[src/rtl/pipe_adder.sv]
// pipe_adder: pipelined two's-complement adder with a valid/ready stream
// interface. The carry chain is cut into STAGES registered segments of
// CW = ceil(WIDTH/STAGES) bits. Skew registers carry the operand bits that
// have not been added yet. Deskew registers carry the sum bits that are
// already finished. The result is the exact WIDTH+1-bit signed sum.
//
// Optional feature: define PIPE_ADDER_SUB_EN to add the `sub` port.
// When sub = 1 the adder computes a - b (~b with carry-in 1). Without the
// macro the block only adds.

module pipe_adder #(
    parameter int WIDTH  = 10,
    parameter int STAGES = 2
) (
    input  logic             clk,
    input  logic             rst_n,
    input  logic             in_valid,
    output logic             in_ready,
    input  logic [WIDTH-1:0] a,
    input  logic [WIDTH-1:0] b,
`ifdef PIPE_ADDER_SUB_EN
    input  logic             sub,
`endif
    output logic             out_valid,
    input  logic             out_ready,
    output logic [WIDTH:0]   sum
);

    localparam int CW = (WIDTH + STAGES - 1) / STAGES;

    // Per-stage pipeline registers
    logic [WIDTH-1:0] a_r [STAGES];
    logic [WIDTH-1:0] b_r [STAGES];
    logic [WIDTH:0]   s_r [STAGES];
    logic             c_r [STAGES];
    logic             v_r [STAGES];

    // Stage inputs: the ports for stage 0, the previous stage's registers otherwise
    logic [WIDTH-1:0] in_a_s [STAGES];
    logic [WIDTH-1:0] in_b_s [STAGES];
    logic [WIDTH:0]   in_s_s [STAGES];
    logic             in_c_s [STAGES];
    logic             in_v_s [STAGES];

    // Stage results
    logic [WIDTH:0]   nxt_s_s [STAGES];
    logic             nxt_c_s [STAGES];

    logic             advance_s;
    logic [WIDTH-1:0] b_eff_s;
    logic             cin_s;

    // Global stall: the whole pipe moves only when the output slot can drain
    always_comb begin
        advance_s = !v_r[STAGES-1] || out_ready;
    end

    assign in_ready  = advance_s;
    assign out_valid = v_r[STAGES-1];
    assign sum       = s_r[STAGES-1];

    // Operand conditioning for stage 0: invert b and force carry-in for subtraction
    always_comb begin
`ifdef PIPE_ADDER_SUB_EN
        b_eff_s = sub ? ~b : b;
        cin_s   = sub;
`else
        b_eff_s = b;
        cin_s   = 1'b0;
`endif
    end

    // Route each stage's input from the ports (stage 0) or the prior stage
    always_comb begin
        in_a_s[0] = a;
        in_b_s[0] = b_eff_s;
        in_s_s[0] = '0;
        in_c_s[0] = cin_s;
        in_v_s[0] = in_valid;
        for (int k = 1; k < STAGES; k++) begin
            in_a_s[k] = a_r[k-1];
            in_b_s[k] = b_r[k-1];
            in_s_s[k] = s_r[k-1];
            in_c_s[k] = c_r[k-1];
            in_v_s[k] = v_r[k-1];
        end
    end

    // Ripple-add each stage's segment; the last stage also forms the sign bit
    always_comb begin
        logic [WIDTH-1:0] ai_v;
        logic [WIDTH-1:0] bi_v;
        logic [WIDTH:0]   si_v;
        logic             ci_v;
        logic             seg_v;
        ai_v  = '0;
        bi_v  = '0;
        si_v  = '0;
        ci_v  = 1'b0;
        seg_v = 1'b0;
        for (int k = 0; k < STAGES; k++) begin
            ai_v = in_a_s[k];
            bi_v = in_b_s[k];
            si_v = in_s_s[k];
            ci_v = in_c_s[k];
            for (int i = 0; i < WIDTH; i++) begin
                seg_v   = (i >= k * CW) && (i < (k + 1) * CW);
                si_v[i] = seg_v ? (ai_v[i] ^ bi_v[i] ^ ci_v) : si_v[i];
                ci_v    = seg_v ? ((ai_v[i] & bi_v[i]) | (ci_v & (ai_v[i] ^ bi_v[i]))) : ci_v;
            end
            si_v[WIDTH] = (k == STAGES - 1) ? (ai_v[WIDTH-1] ^ bi_v[WIDTH-1] ^ ci_v) : si_v[WIDTH];
            nxt_s_s[k]  = si_v;
            nxt_c_s[k]  = ci_v;
        end
    end

    // Pipeline registers: cleared on reset, advance together, hold on stall
    always_ff @(posedge clk or negedge rst_n) begin
        if (!rst_n) begin
            for (int k = 0; k < STAGES; k++) begin
                a_r[k] <= '0;
                b_r[k] <= '0;
                s_r[k] <= '0;
                c_r[k] <= 1'b0;
                v_r[k] <= 1'b0;
            end
        end else if (advance_s) begin
            for (int k = 0; k < STAGES; k++) begin
                a_r[k] <= in_a_s[k];
                b_r[k] <= in_b_s[k];
                s_r[k] <= nxt_s_s[k];
                c_r[k] <= nxt_c_s[k];
                v_r[k] <= in_v_s[k];
            end
        end
    end

endmodule

[config.mk]
export PLATFORM = asap7
export DESIGN_NAME = pipe_adder
export DESIGN_NICKNAME = d
export VERILOG_FILES = /design/src/rtl/pipe_adder.sv
export SDC_FILE = /design/constraint.sdc
export NUM_CORES = 1
export LEC_CHECK = 0
export ABC_AREA = 1
export BUFFER_PORTS_ARGS = -buffer_cell BUFx2_ASAP7_75t_R
export CORE_MARGIN = 1.2
export CORE_UTILIZATION = 59
export CORNER = BC
export CTS_CLUSTER_SIZE = 24
export DETAILED_ROUTE_END_ITERATION = 7
export PLACE_DENSITY = 0.86
export SLEW_MARGIN = 20
export SYNTH_ARGS = -nofsm -noshare
export SYNTH_HDL_FRONTEND = slang
export SYNTH_SLANG_ARGS = --single-unit
export TNS_END_PERCENT = 10
[constraint.sdc]
# times in ps, capacitances in fF
create_clock -name clk -period 650 [get_ports clk]
set_input_delay 65 -clock clk [delete_from_list [all_inputs] [get_ports clk]]
set_output_delay 65 -clock clk [all_outputs]
set_load 3 [all_outputs]
==> summary.txt, run 1 <==
Outcome
  – Status: finished, final reports clean

Clock tree
  – Hold_buf cts: 0
  – Postcts setup bufs: 0
  – Buffer depth of the longest clock path: 2
  – TritonCTS clock tree: done
  – CTS root buffer: BUFx2_ASAP7_75t_R
  – Quantity of gates resized following cts: 0
  – Count of clock tree sinks: 29
  – CTS H-Tree Depth: 2
  – Number of CTS-inserted buffers: 5
  – Clock-pin slew on the worst setup and hold paths: ~19 ps
  – Clock latency reported for the late side of the worst-skew pair: 35 ps

Synth
  – Number of unique standard cell types used by synthesis: 16
  – Post-synthesis instance area: about 23 sq um
  – Primary FF master, synth: DFFASRHQNx1_ASAP7_75t_R
  – Share of synthesized area occupied by flip-flops and latches: between 40% and 50%
  – List of most frequent post-synthesis cells: OAI21x1_ASAP7_75t_R (41), DFFASRHQNx1_ASAP7_75t_R (29), INVx1_ASAP7_75t_R (24), NAND2x2_ASAP7_75t_R (15), FAx1_ASAP7_75t_R (9)
  – Total number of yosys warnings: 1
  – Post-synthesis async set-or-reset flop share: 100%
  – Largest cells by area after synthesis: DFFASRHQNx1_ASAP7_75t_R (48%), OAI21x1_ASAP7_75t_R (21%), NAND2x2_ASAP7_75t_R (9.5%), FAx1_ASAP7_75t_R (8.0%), INVx1_ASAP7_75t_R (4.5%)
  – Synthesized netlist cell count: approximately 140
  – Mapped Avg Cell Area: ~0.17 sq um
  – Fraction of post-synthesis cell area in the top cell type by area: a little under half
  – Leading area contributor after synthesis: DFFASRHQNx1_ASAP7_75t_R
  – Yosys reg bits: 29
  – Library cell with the highest instance count after synthesis: OAI21x1_ASAP7_75t_R

Pwr
  – Power Density: ~8000 mW/mm^2
  – Internal cell power: roughly 130 uW
  – Logic pwr share: around 40%
  – Maximum VDD drop: between 2 and 2.5 mV
  – Overall power: 216 uW
  – Leakage power: approximately 0.012 uW
  – Sequential fraction of design power: between 40% and 50%
  – Sw Ratio: 40.5%
  – Clk network pwr share: between 10% and 20%
  – Switching power of the nets: around 87 uW

Final layout
  – Fin util: roughly three quarters
  – Fill cells: about 200
  – Fraction of final layout cells with drive strength greater than 1: between 30% and 40%
  – Area used by sequential logic in the layout: around 11 sq um
  – Antenna cell count: 0
  – Multi-input logic area: between 9 and 10 sq um
  – Post-layout net count: about 230
  – Syn-to-layout area delta: 19.1%

Routing
  – Routed WL per cell: ~1.4 um
  – Violation count after the first detailed-route iteration: 21
  – Router iterations before antenna repair: 2
  – Antenna-violating nets left: 0
  – Detail-routed via count per cell: between 5 and 6
  – Detailed-route via count: about 1300
  – Final Routed Wirelength: between 300 and 400 um
  – DRC violation count after routing: 0

STA
  – Setup-violating endpoint count in the final report: 0
  – Fin Hold WS: approximately 36 ps
  – Part of the cycle the worst path needs: roughly 58%
  – Setup repair after global routing missed its margin: no
  – Highest Clock Rate: about 2600 MHz
  – Summed negative setup slack over all endpoints: 0 ps
  – Count of final hold-check violations: 0
  – Clock Skews: between 2 and 2.5 ps
  – Count of final max-slew check failures: 0
  – Final critical-path required period: 379 ps
  – Headroom to the max-slew limit: between 40% and 50%
  – Tightest Pin Transition: about 190 ps

GRT
  – Aggregate global-route resource usage: 6.37%
  – First-pass GRT wire length: 615 um
  – Vias in the first global route: around 1400
  – Largest net degree at the start of global routing: 32
  – Grt ovf: 0

Place
  – Dpl hpwl: around 290 um
  – Final weighted congestion in routability-driven placement: 0.495
  – Count of input and output buffers: 36

Worst setup path
  – Crit Reg-Reg Startpoint: out_valid$_DFFE_PN0P_
  – Internal reg-to-reg setup slack: 381 ps
  – Critical path fanouts, max: 31
  – Req. time, crit path: 585 ps
  – Kind of launch point of the worst setup path: flop
  – Critical path endpoint category: primary output
  – Data arrival time of the critical path: 314 ps
  – Capture point of the worst reg-to-reg path: sum[10]$_DFFE_PN0P_
  – R2R cell count: 3
  – Startpoint-to-endpoint class of the critical path: reg2out

Floorplanning
  – Vertical die dimension: roughly 8.7 um
  – Top-Level Pins: 37
  – Initial Util: between 60% and 70%
  – Floorplan row count: 22
  – Floorplan die area: between 70 and 80 sq um
  – Std-Cell Core Area: between 30 and 40 sq um
  – Horizontal die dimension: between 8 and 9 um

Min path
  – Capture endpoint of the worst hold path: a_r[19]$_DFFE_PN0P_
  – Number of instances on the worst hold path: 3
  – Tightest Hold Check Type: in2reg
  – Critical hold path startpoint: a[9]

Run
  – Max-cap check violation count: 0
## metrics by stage
stage / std cells / area [sq um] / setup slack, ps
after CTS: 245 / 27.5 / 268
after global placement: 237 / 26.9 / 314
final: 245 / 27.5 / 271
after floorplan: 165 / 24.3 / 426
after global routing: 245 / 27.5 / 260
after detailed placement: 237 / 26.9 / 310
## cell type report
| class | count | share of cell area, % |
|---|---|---|
| Tap cell | 44 | 4.67 |
| Sequential cell | 29 | 40.0 |
| Multi-Input combinational cell | 69 | 33.8 |
| Timing Repair Buffer | 36 | 9.55 |
| Clock buffer | 8 | 2.12 |
| Inverter | 30 | 5.25 |
| Tie cell | 29 | 4.62 |
## cells in the final DEF (no fill, tap or decap), drive strengths merged
cell type	n
BUF	44
OAI21	41
NOR2	1
FA	9
TIEHI	29
INV	30
NAND2	16
AND2	1
XNOR2	1
DFFASRHQN	29
## critical path, stage by stage, from the launching register on
cell and delay, ps:
DFFASRHQNx1_ASAP7_75t_R 98, NOR2x2_ASAP7_75t_R 107, INVx5_ASAP7_75t_R 42, BUFx2_ASAP7_75t_R 26
## flip-flops by register name, indices dropped and copies added (netlist names)
name and cells:
sum 11, in_v_s 1, in_s_s 5, a_r 5, out_valid 1, c_r 1
b_r 5
## worst max path at each step
stage,from,end,slack [ps]
after floorplan,b_r[15]$_DFFE_PN0P_,sum[9]$_DFFE_PN0P_,426
after global placement,out_valid$_DFFE_PN0P_,in_ready,314
after CTS,out_valid$_DFFE_PN0P_,in_ready,268
final,out_valid$_DFFE_PN0P_,in_ready,271
after global routing,out_valid$_DFFE_PN0P_,in_ready,260
after detailed placement,out_valid$_DFFE_PN0P_,in_ready,310
## per-layer routing
layer	GRT usage, %	share of wire (%)	routed length [um]	up-vias
M1	-	-	-	491
M2	10.9	28	97	752
M3	13.7	54	186	74
M4	2.65	8.1	28	29
M5	4.05	9.8	34	0
M6	0	0	0	0
M7	0	0	0	-
## cell families (layout without fill, tap and decap cells)
logic type / count (synthesis) / count (layout) / synth area share (%)
compound gates: 41 / 41 / 20.7
buf+inv: 38 / 74 / 11.9
flops: 29 / 29 / 47.6
simple gates: 18 / 18 / 10.9
fa+ha+maj: 9 / 9 / 7.96
other cells: 1 / 29 / 0.190
xor+xnor: 1 / 1 / 0.695
## power by group through the flow
stage	Combinational [uW]	Sequential, uW	Clock [uW]
after detailed placement	86.4	94.7	0
after global placement	85.1	94.1	0
after global routing	90.3	93.8	40.1
after CTS	86.5	93.0	38.2
after floorplan	72.5	90.9	0
final	85.6	92.8	37.4
No activity file was read; power rests on OpenSTA's default activity.
==> run 2, diff against run 1 <==
Settings changed: CORE_UTILIZATION 59 to 55, PLACE_DENSITY 0.86 to 0.81.
Clock period 650 ps to 360 ps, I/O delays scaled along.
==> summary.txt, run 2 (synthesis results as in run 1) <==
Outcome
  – Status: finished, final reports clean

Routing
  – Detail-routed via count per cell: ~5.5
  – DRC violation count after routing: 0
  – Final Routed Wirelength: about 350 um
  – Routed WL per cell: between 1 and 1.5 um
  – Detailed-route via count: about 1400
  – Violation count after the first detailed-route iteration: 16
  – Antenna-violating nets left: 0
  – Router iterations before antenna repair: 2

Worst setup path
  – Data arrival time of the critical path: approximately 210 ps
  – Crit Reg-Reg Startpoint: b_r[15]$_DFFE_PN0P_
  – Startpoint-to-endpoint class of the critical path: reg2out
  – List of cells traversed by the critical path: NOR2x2, INVx5, BUFx2
  – R2R cell count: 9
  – Critical path fanouts, max: 15
  – WP buf/inv: 2
  – Start point of the critical path: out_valid$_DFFE_PN0P_
  – Maximum cell stage delay along the critical path: between 90 and 100 ps
  – Critical path endpoint category: primary output
  – Slowest cell on crit path: DFFASRHQNx1_ASAP7_75t_R
  – Kind of launch point of the worst setup path: flop
  – Cell type group with the largest total delay on the critical path: flip-flops
  – Req. time, crit path: ~320 ps
  – Capture point of the worst reg-to-reg path: sum[9]$_DFFE_PN0P_
  – Internal reg-to-reg setup slack: about 130 ps

STA
  – Tightest Pin Transition: ~140 ps
  – Highest Clock Rate: roughly 4000 MHz
  – Setup repair after global routing missed its margin: no
  – Setup-violating endpoint count in the final report: 0
  – Part of the cycle the worst path needs: between 60% and 70%
  – Count of final hold-check violations: 0
  – Summed negative setup slack over all endpoints: 0 ps
  – Final critical-path required period: 250 ps
  – Clock Skews: about 3.5 ps
  – Headroom to the max-slew limit: between 50% and 60%
  – Count of final max-slew check failures: 0
  – Fin Hold WS: a little over 5 ps

Min path
  – Critical hold path startpoint: in_valid
  – Tightest Hold Check Type: in2reg
  – Number of instances on the worst hold path: 3
  – Capture endpoint of the worst hold path: in_v_s[0]$_DFFE_PN0P_

GRT
  – Aggregate global-route resource usage: 6.25%
  – Vias in the first global route: between 1000 and 1500
  – Largest net degree at the start of global routing: 31
  – Grt ovf: 0
  – First-pass GRT wire length: 628 um

Floorplanning
  – Floorplan die area: 78.8 sq um
  – Horizontal die dimension: ~8.9 um
  – Floorplan row count: 23
  – Std-Cell Core Area: around 40 sq um
  – Top-Level Pins: 37
  – Vertical die dimension: roughly 9 um
  – Initial Util: slightly below 60%

Clock tree
  – CTS H-Tree Depth: 2
  – Buffer depth of the longest clock path: 2
  – CTS root buffer: BUFx2_ASAP7_75t_R
  – TritonCTS clock tree: done
  – Quantity of gates resized following cts: 0
  – Clock-pin slew on the worst setup and hold paths: between 20 and 25 ps
  – Postcts setup bufs: 0
  – Hold_buf cts: 0
  – Clock latency reported for the late side of the worst-skew pair: ~37 ps
  – Number of CTS-inserted buffers: 5
  – Count of clock tree sinks: 29

Final layout
  – Flip-flop count of the largest register after layout: 11
  – Commonest cells after routing, fill and taps aside: OAI21x1_ASAP7_75t_R (41), BUFx2_ASAP7_75t_R (41), DFFASRHQNx1_ASAP7_75t_R (29), TIEHIx1_ASAP7_75t_R (29), INVx1_ASAP7_75t_R (24)
  – Fill cells: approximately 220
  – Final Non-Filler Cells: about 250
  – Antenna cell count: 0
  – Syn-to-layout area delta: 21.2%
  – Post-layout net count: roughly 230
  – Fraction of final layout cells with drive strength greater than 1: between 30% and 40%

Pwr
  – Maximum VDD drop: between 4 and 5 mV
  – Leakage power: 0.0124 uW
  – Power Density: between 15000 and 20000 mW/mm^2

Run
  – Max-cap check violation count: 0

Place
  – Placed Cells incl. Taps: 240
  – Final weighted congestion in routability-driven placement: between 0.4 and 0.5
  – Count of input and output buffers: 36
  – Dpl hpwl: about 290 um
## run 2: through the flow
stage	util, %	total power [uW]	setup WS, ps	area [sq um]
6_report	70.1	422	110	28.0
5_1_grt	70.1	437	102	28.0
4_1_cts	70.1	425	109	28.0
3_5_place_dp	67.8	326	124	27.0
3_3_place_gp	67.8	322	131	27.0
2_1_floorplan	-	295	136	24.3
## run 2: report_power, final
part	switching, uW	internal (uW)
combinational	96.2	57.1
clock	44.0	57.7
sequential	23.3	144
total	164	259
## run 2: tightest hold or removal path, cell delays in order
cell	delay [ps]
BUFx2_ASAP7_75t_R	11
OAI21x1_ASAP7_75t_R	5
OAI21x1_ASAP7_75t_R	5
## run 2: metal layers
layer	vias up	routed length [um]	track usage (%)
M7	-	0	0
M6	0	0	0
M5	0	32	3.67
M4	31	28	2.47
M3	79	184	13.0
M2	751	107	11.7
M1	493	-	-
## run 2: worst max-delay path by stage
stage                                     to  slack, ps  depth (start not counted)
after floorplan           sum[9]$_DFFE_PN0P_        136                          9
after global placement    sum[9]$_DFFE_PN0P_        131                          9
after detailed placement  sum[9]$_DFFE_PN0P_        124                          9
after CTS                           in_ready        109                          3
after global routing                in_ready        102                          3
final                               in_ready        110                          3
## run 2: cell type report
class	instances	area [sq um]	area share, %
Clock buffer	7	0.831	2.97
Clock inverter	1	0.0875	0.313
Inverter	30	1.44	5.16
Multi-Input combinational cell	69	9.29	33.2
Sequential cell	29	11.0	39.3
Tap cell	46	1.34	4.80
Tie cell	29	1.27	4.54
Timing Repair Buffer	37	2.71	9.70
==> run 3, diff against run 2 <==
Settings changed: CORE_UTILIZATION 55 to 50, PLACE_DENSITY 0.81 to 0.78.
Clock period 360 ps to 210 ps, I/O delays scaled along.
==> summary.txt, run 3 (synthesis results as in run 1) <==
Final layout
  – Fill cells: 233
  – Most common cell after layout, fill and taps aside: BUFx2_ASAP7_75t_R
  – Antenna cell count: 0
  – Multi-input logic area: between 9 and 10 sq um
  – Area used by sequential logic in the layout: ~11 sq um
  – Final Non-Filler Cells: between 200 and 300
  – Post-layout net count: 254
  – Flip-flop count of the largest register after layout: 11
  – Commonest cells after routing, fill and taps aside: BUFx2_ASAP7_75t_R (53), OAI21x1_ASAP7_75t_R (41), DFFASRHQNx1_ASAP7_75t_R (29), TIEHIx1_ASAP7_75t_R (29), INVx1_ASAP7_75t_R (23)
  – Fraction of final layout cells with drive strength greater than 1: between 40% and 50%
  – Syn-to-layout area delta: 28.9%

Clock tree
  – Buffer depth of the longest clock path: 2
  – CTS H-Tree Depth: 2
  – TritonCTS clock tree: done
  – Number of CTS-inserted buffers: 5
  – CTS root buffer: BUFx2_ASAP7_75t_R
  – Count of clock tree sinks: 29
  – Clock latency reported for the late side of the worst-skew pair: around 37 ps
  – Clock-pin slew on the worst setup and hold paths: roughly 22 ps

Outcome
  – Status: finished, violations left
  – Failing checks: setup timing

Worst setup path
  – Req. time, crit path: around 230 ps
  – Maximum cell stage delay along the critical path: between 40 and 50 ps
  – Data arrival time of the critical path: 256 ps
  – Internal reg-to-reg setup slack: -24 ps
  – Most frequent CP cell: FAx1_ASAP7_75t_R
  – Critical path fanouts, max: 2
  – Startpoint-to-endpoint class of the critical path: reg2reg
  – Start point of the critical path: b_r[15]$_DFFE_PN0P_
  – Kind of launch point of the worst setup path: flop
  – Slowest cell on crit path: DFFASRHQNx1_ASAP7_75t_R
  – List of cells traversed by the critical path: INVx2, FAx1, INVx1, FAx1, INVx1, FAx1, FAx1, FAx1, OAI21x1
  – Critical path endpoint category: flop
  – Crit Reg-Reg Startpoint: b_r[15]$_DFFE_PN0P_

Pwr
  – Power Density: roughly 25000 mW/mm^2
  – Leakage power: between 0.01 and 0.015 uW
  – Overall power: 744 uW
  – Maximum VDD drop: 5.99 mV

Routing
  – Antenna-violating nets left: 0
  – Routed WL per cell: 1.34 um
  – Detailed-route via count: roughly 1400
  – Final Routed Wirelength: between 300 and 400 um
  – Detail-routed via count per cell: between 5 and 6
  – Router iterations before antenna repair: 3
  – Violation count after the first detailed-route iteration: 21
  – DRC violation count after routing: 0

Floorplanning
  – Vertical die dimension: between 9 and 10 um
  – Horizontal die dimension: between 9 and 10 um
  – Initial Util: roughly 53%
  – Floorplan row count: 24
  – Top-Level Pins: 37
  – Std-Cell Core Area: about 44 sq um
  – Floorplan die area: ~85 sq um

STA
  – Count of final max-slew check failures: 0
  – Setup repair after global routing missed its margin: yes
  – Highest Clock Rate: around 4300 MHz
  – Tightest Pin Transition: roughly 100 ps
  – Clock Skews: between 3 and 4 ps
  – Count of final hold-check violations: 0
  – Headroom to the max-slew limit: roughly 68%
  – Part of the cycle the worst path needs: 112%
  – Final critical-path required period: roughly 230 ps
  – Fin Hold WS: 2.20 ps
  – Summed negative setup slack over all endpoints: -53.2 ps
  – Worst Slack Setup Final: -24.3 ps
  – Setup-violating endpoint count in the final report: 3

Place
  – Count of input and output buffers: 36
  – Dpl ws: -21.1 ps
  – Final weighted congestion in routability-driven placement: ~0.48
  – Placed Cells incl. Taps: roughly 250
  – Dpl hpwl: ~300 um

GRT
  – Largest net degree at the start of global routing: 30
  – Aggregate global-route resource usage: under 10%
  – First-pass GRT wire length: ~650 um
  – Grt ovf: 0
  – Vias in the first global route: ~1500

Run
  – Max-cap check violation count: 0

Min path
  – Critical hold path startpoint: in_valid
  – Tightest Hold Check Type: in2reg
[run 3: cell types whose count changed in the layout (fill, tap and decap cells not counted)]
cell                previous run  this run
BUFx2_ASAP7_75t_R             41        53
BUFx3_ASAP7_75t_R              1         7
BUFx6f_ASAP7_75t_R             0         2
BUFx8_ASAP7_75t_R              0         2
BUFx12_ASAP7_75t_R             2         1
INVx1_ASAP7_75t_R             24        23
INVx2_ASAP7_75t_R              5         6
INVx4_ASAP7_75t_R              1         0
[run 3: layer usage]
layer	track usage (%)	share of wire [%]	up-vias	wire, um
M2	10.9	31	768	113
M3	11.9	52	78	189
M7	0	0	-	0
M5	3.19	8.3	0	30
M6	0	0	0	0
M4	2.27	8.3	30	30
M1	-	-	533	-
[run 3: worst paths after layout]
| check | to | cells after the start |
|---|---|---|
| hold / removal | in_v_s[0]$_DFFE_PN0P_ | 4 |
| min in group asynchronous | out_valid$_DFFE_PN0P_ | 2 |
| hold reg to reg | sum[2]$_DFFE_PN0P_ | 1 |
| setup / recovery | sum[9]$_DFFE_PN0P_ | 9 |
| setup reg to reg | sum[9]$_DFFE_PN0P_ | 9 |
| max in group asynchronous | sum[4]$_DFFE_PN0P_ | 2 |
[run 3: timing repair]
| action | 4_1_cts | 5_1_grt |
|---|---|---|
| pin swaps | 0 | 6 |
| endpoints found under the hold margin | 36 | 0 |
| hold buffers | 12 | 0 |
| setup buffers | 0 | 1 |
| resized for setup | 0 | 1 |
| endpoints found under the setup margin | 3 | 3 |
| cloned | 0 | 0 |
[run 3: area by class of cell]
| class | instances | share of cell area (%) |
|---|---|---|
| Inverter | 30 | 4.90 |
| Timing Repair Buffer | 57 | 14.8 |
| Tap cell | 48 | 4.70 |
| Multi-Input combinational cell | 69 | 31.2 |
| Clock buffer | 8 | 3.18 |
| Tie cell | 29 | 4.26 |
| Sequential cell | 29 | 36.9 |
[run 3: where the power goes]
part           leakage (uW)  internal (uW)  switching (uW)  total [uW]
combinational       0.00947            110             176         286
sequential          0.00339            247            31.7         279
clock              0.000750            106            72.3         179
total                0.0136            463             280         744
[run 3: critical path: cells and delay by family (launching register included)]
| family | cells | cell delay (ps) |
|---|---|---|
| fa+ha+maj | 5 | 124 |
| flops | 1 | 47 |
| buf+inv | 3 | 36 |
| compound gates | 1 | 12 |
[run 3: metrics by stage]
| step | utilization (%) | instance area, sq um |
|---|---|---|
| 4_1_cts | 67.8 | 29.7 |
| 6_report | 68.0 | 29.8 |
| 3_5_place_dp | 63.6 | 27.8 |
| 5_1_grt | 68.0 | 29.8 |
| 3_3_place_gp | 63.6 | 27.8 |
| 2_1_floorplan | - | 24.3 |
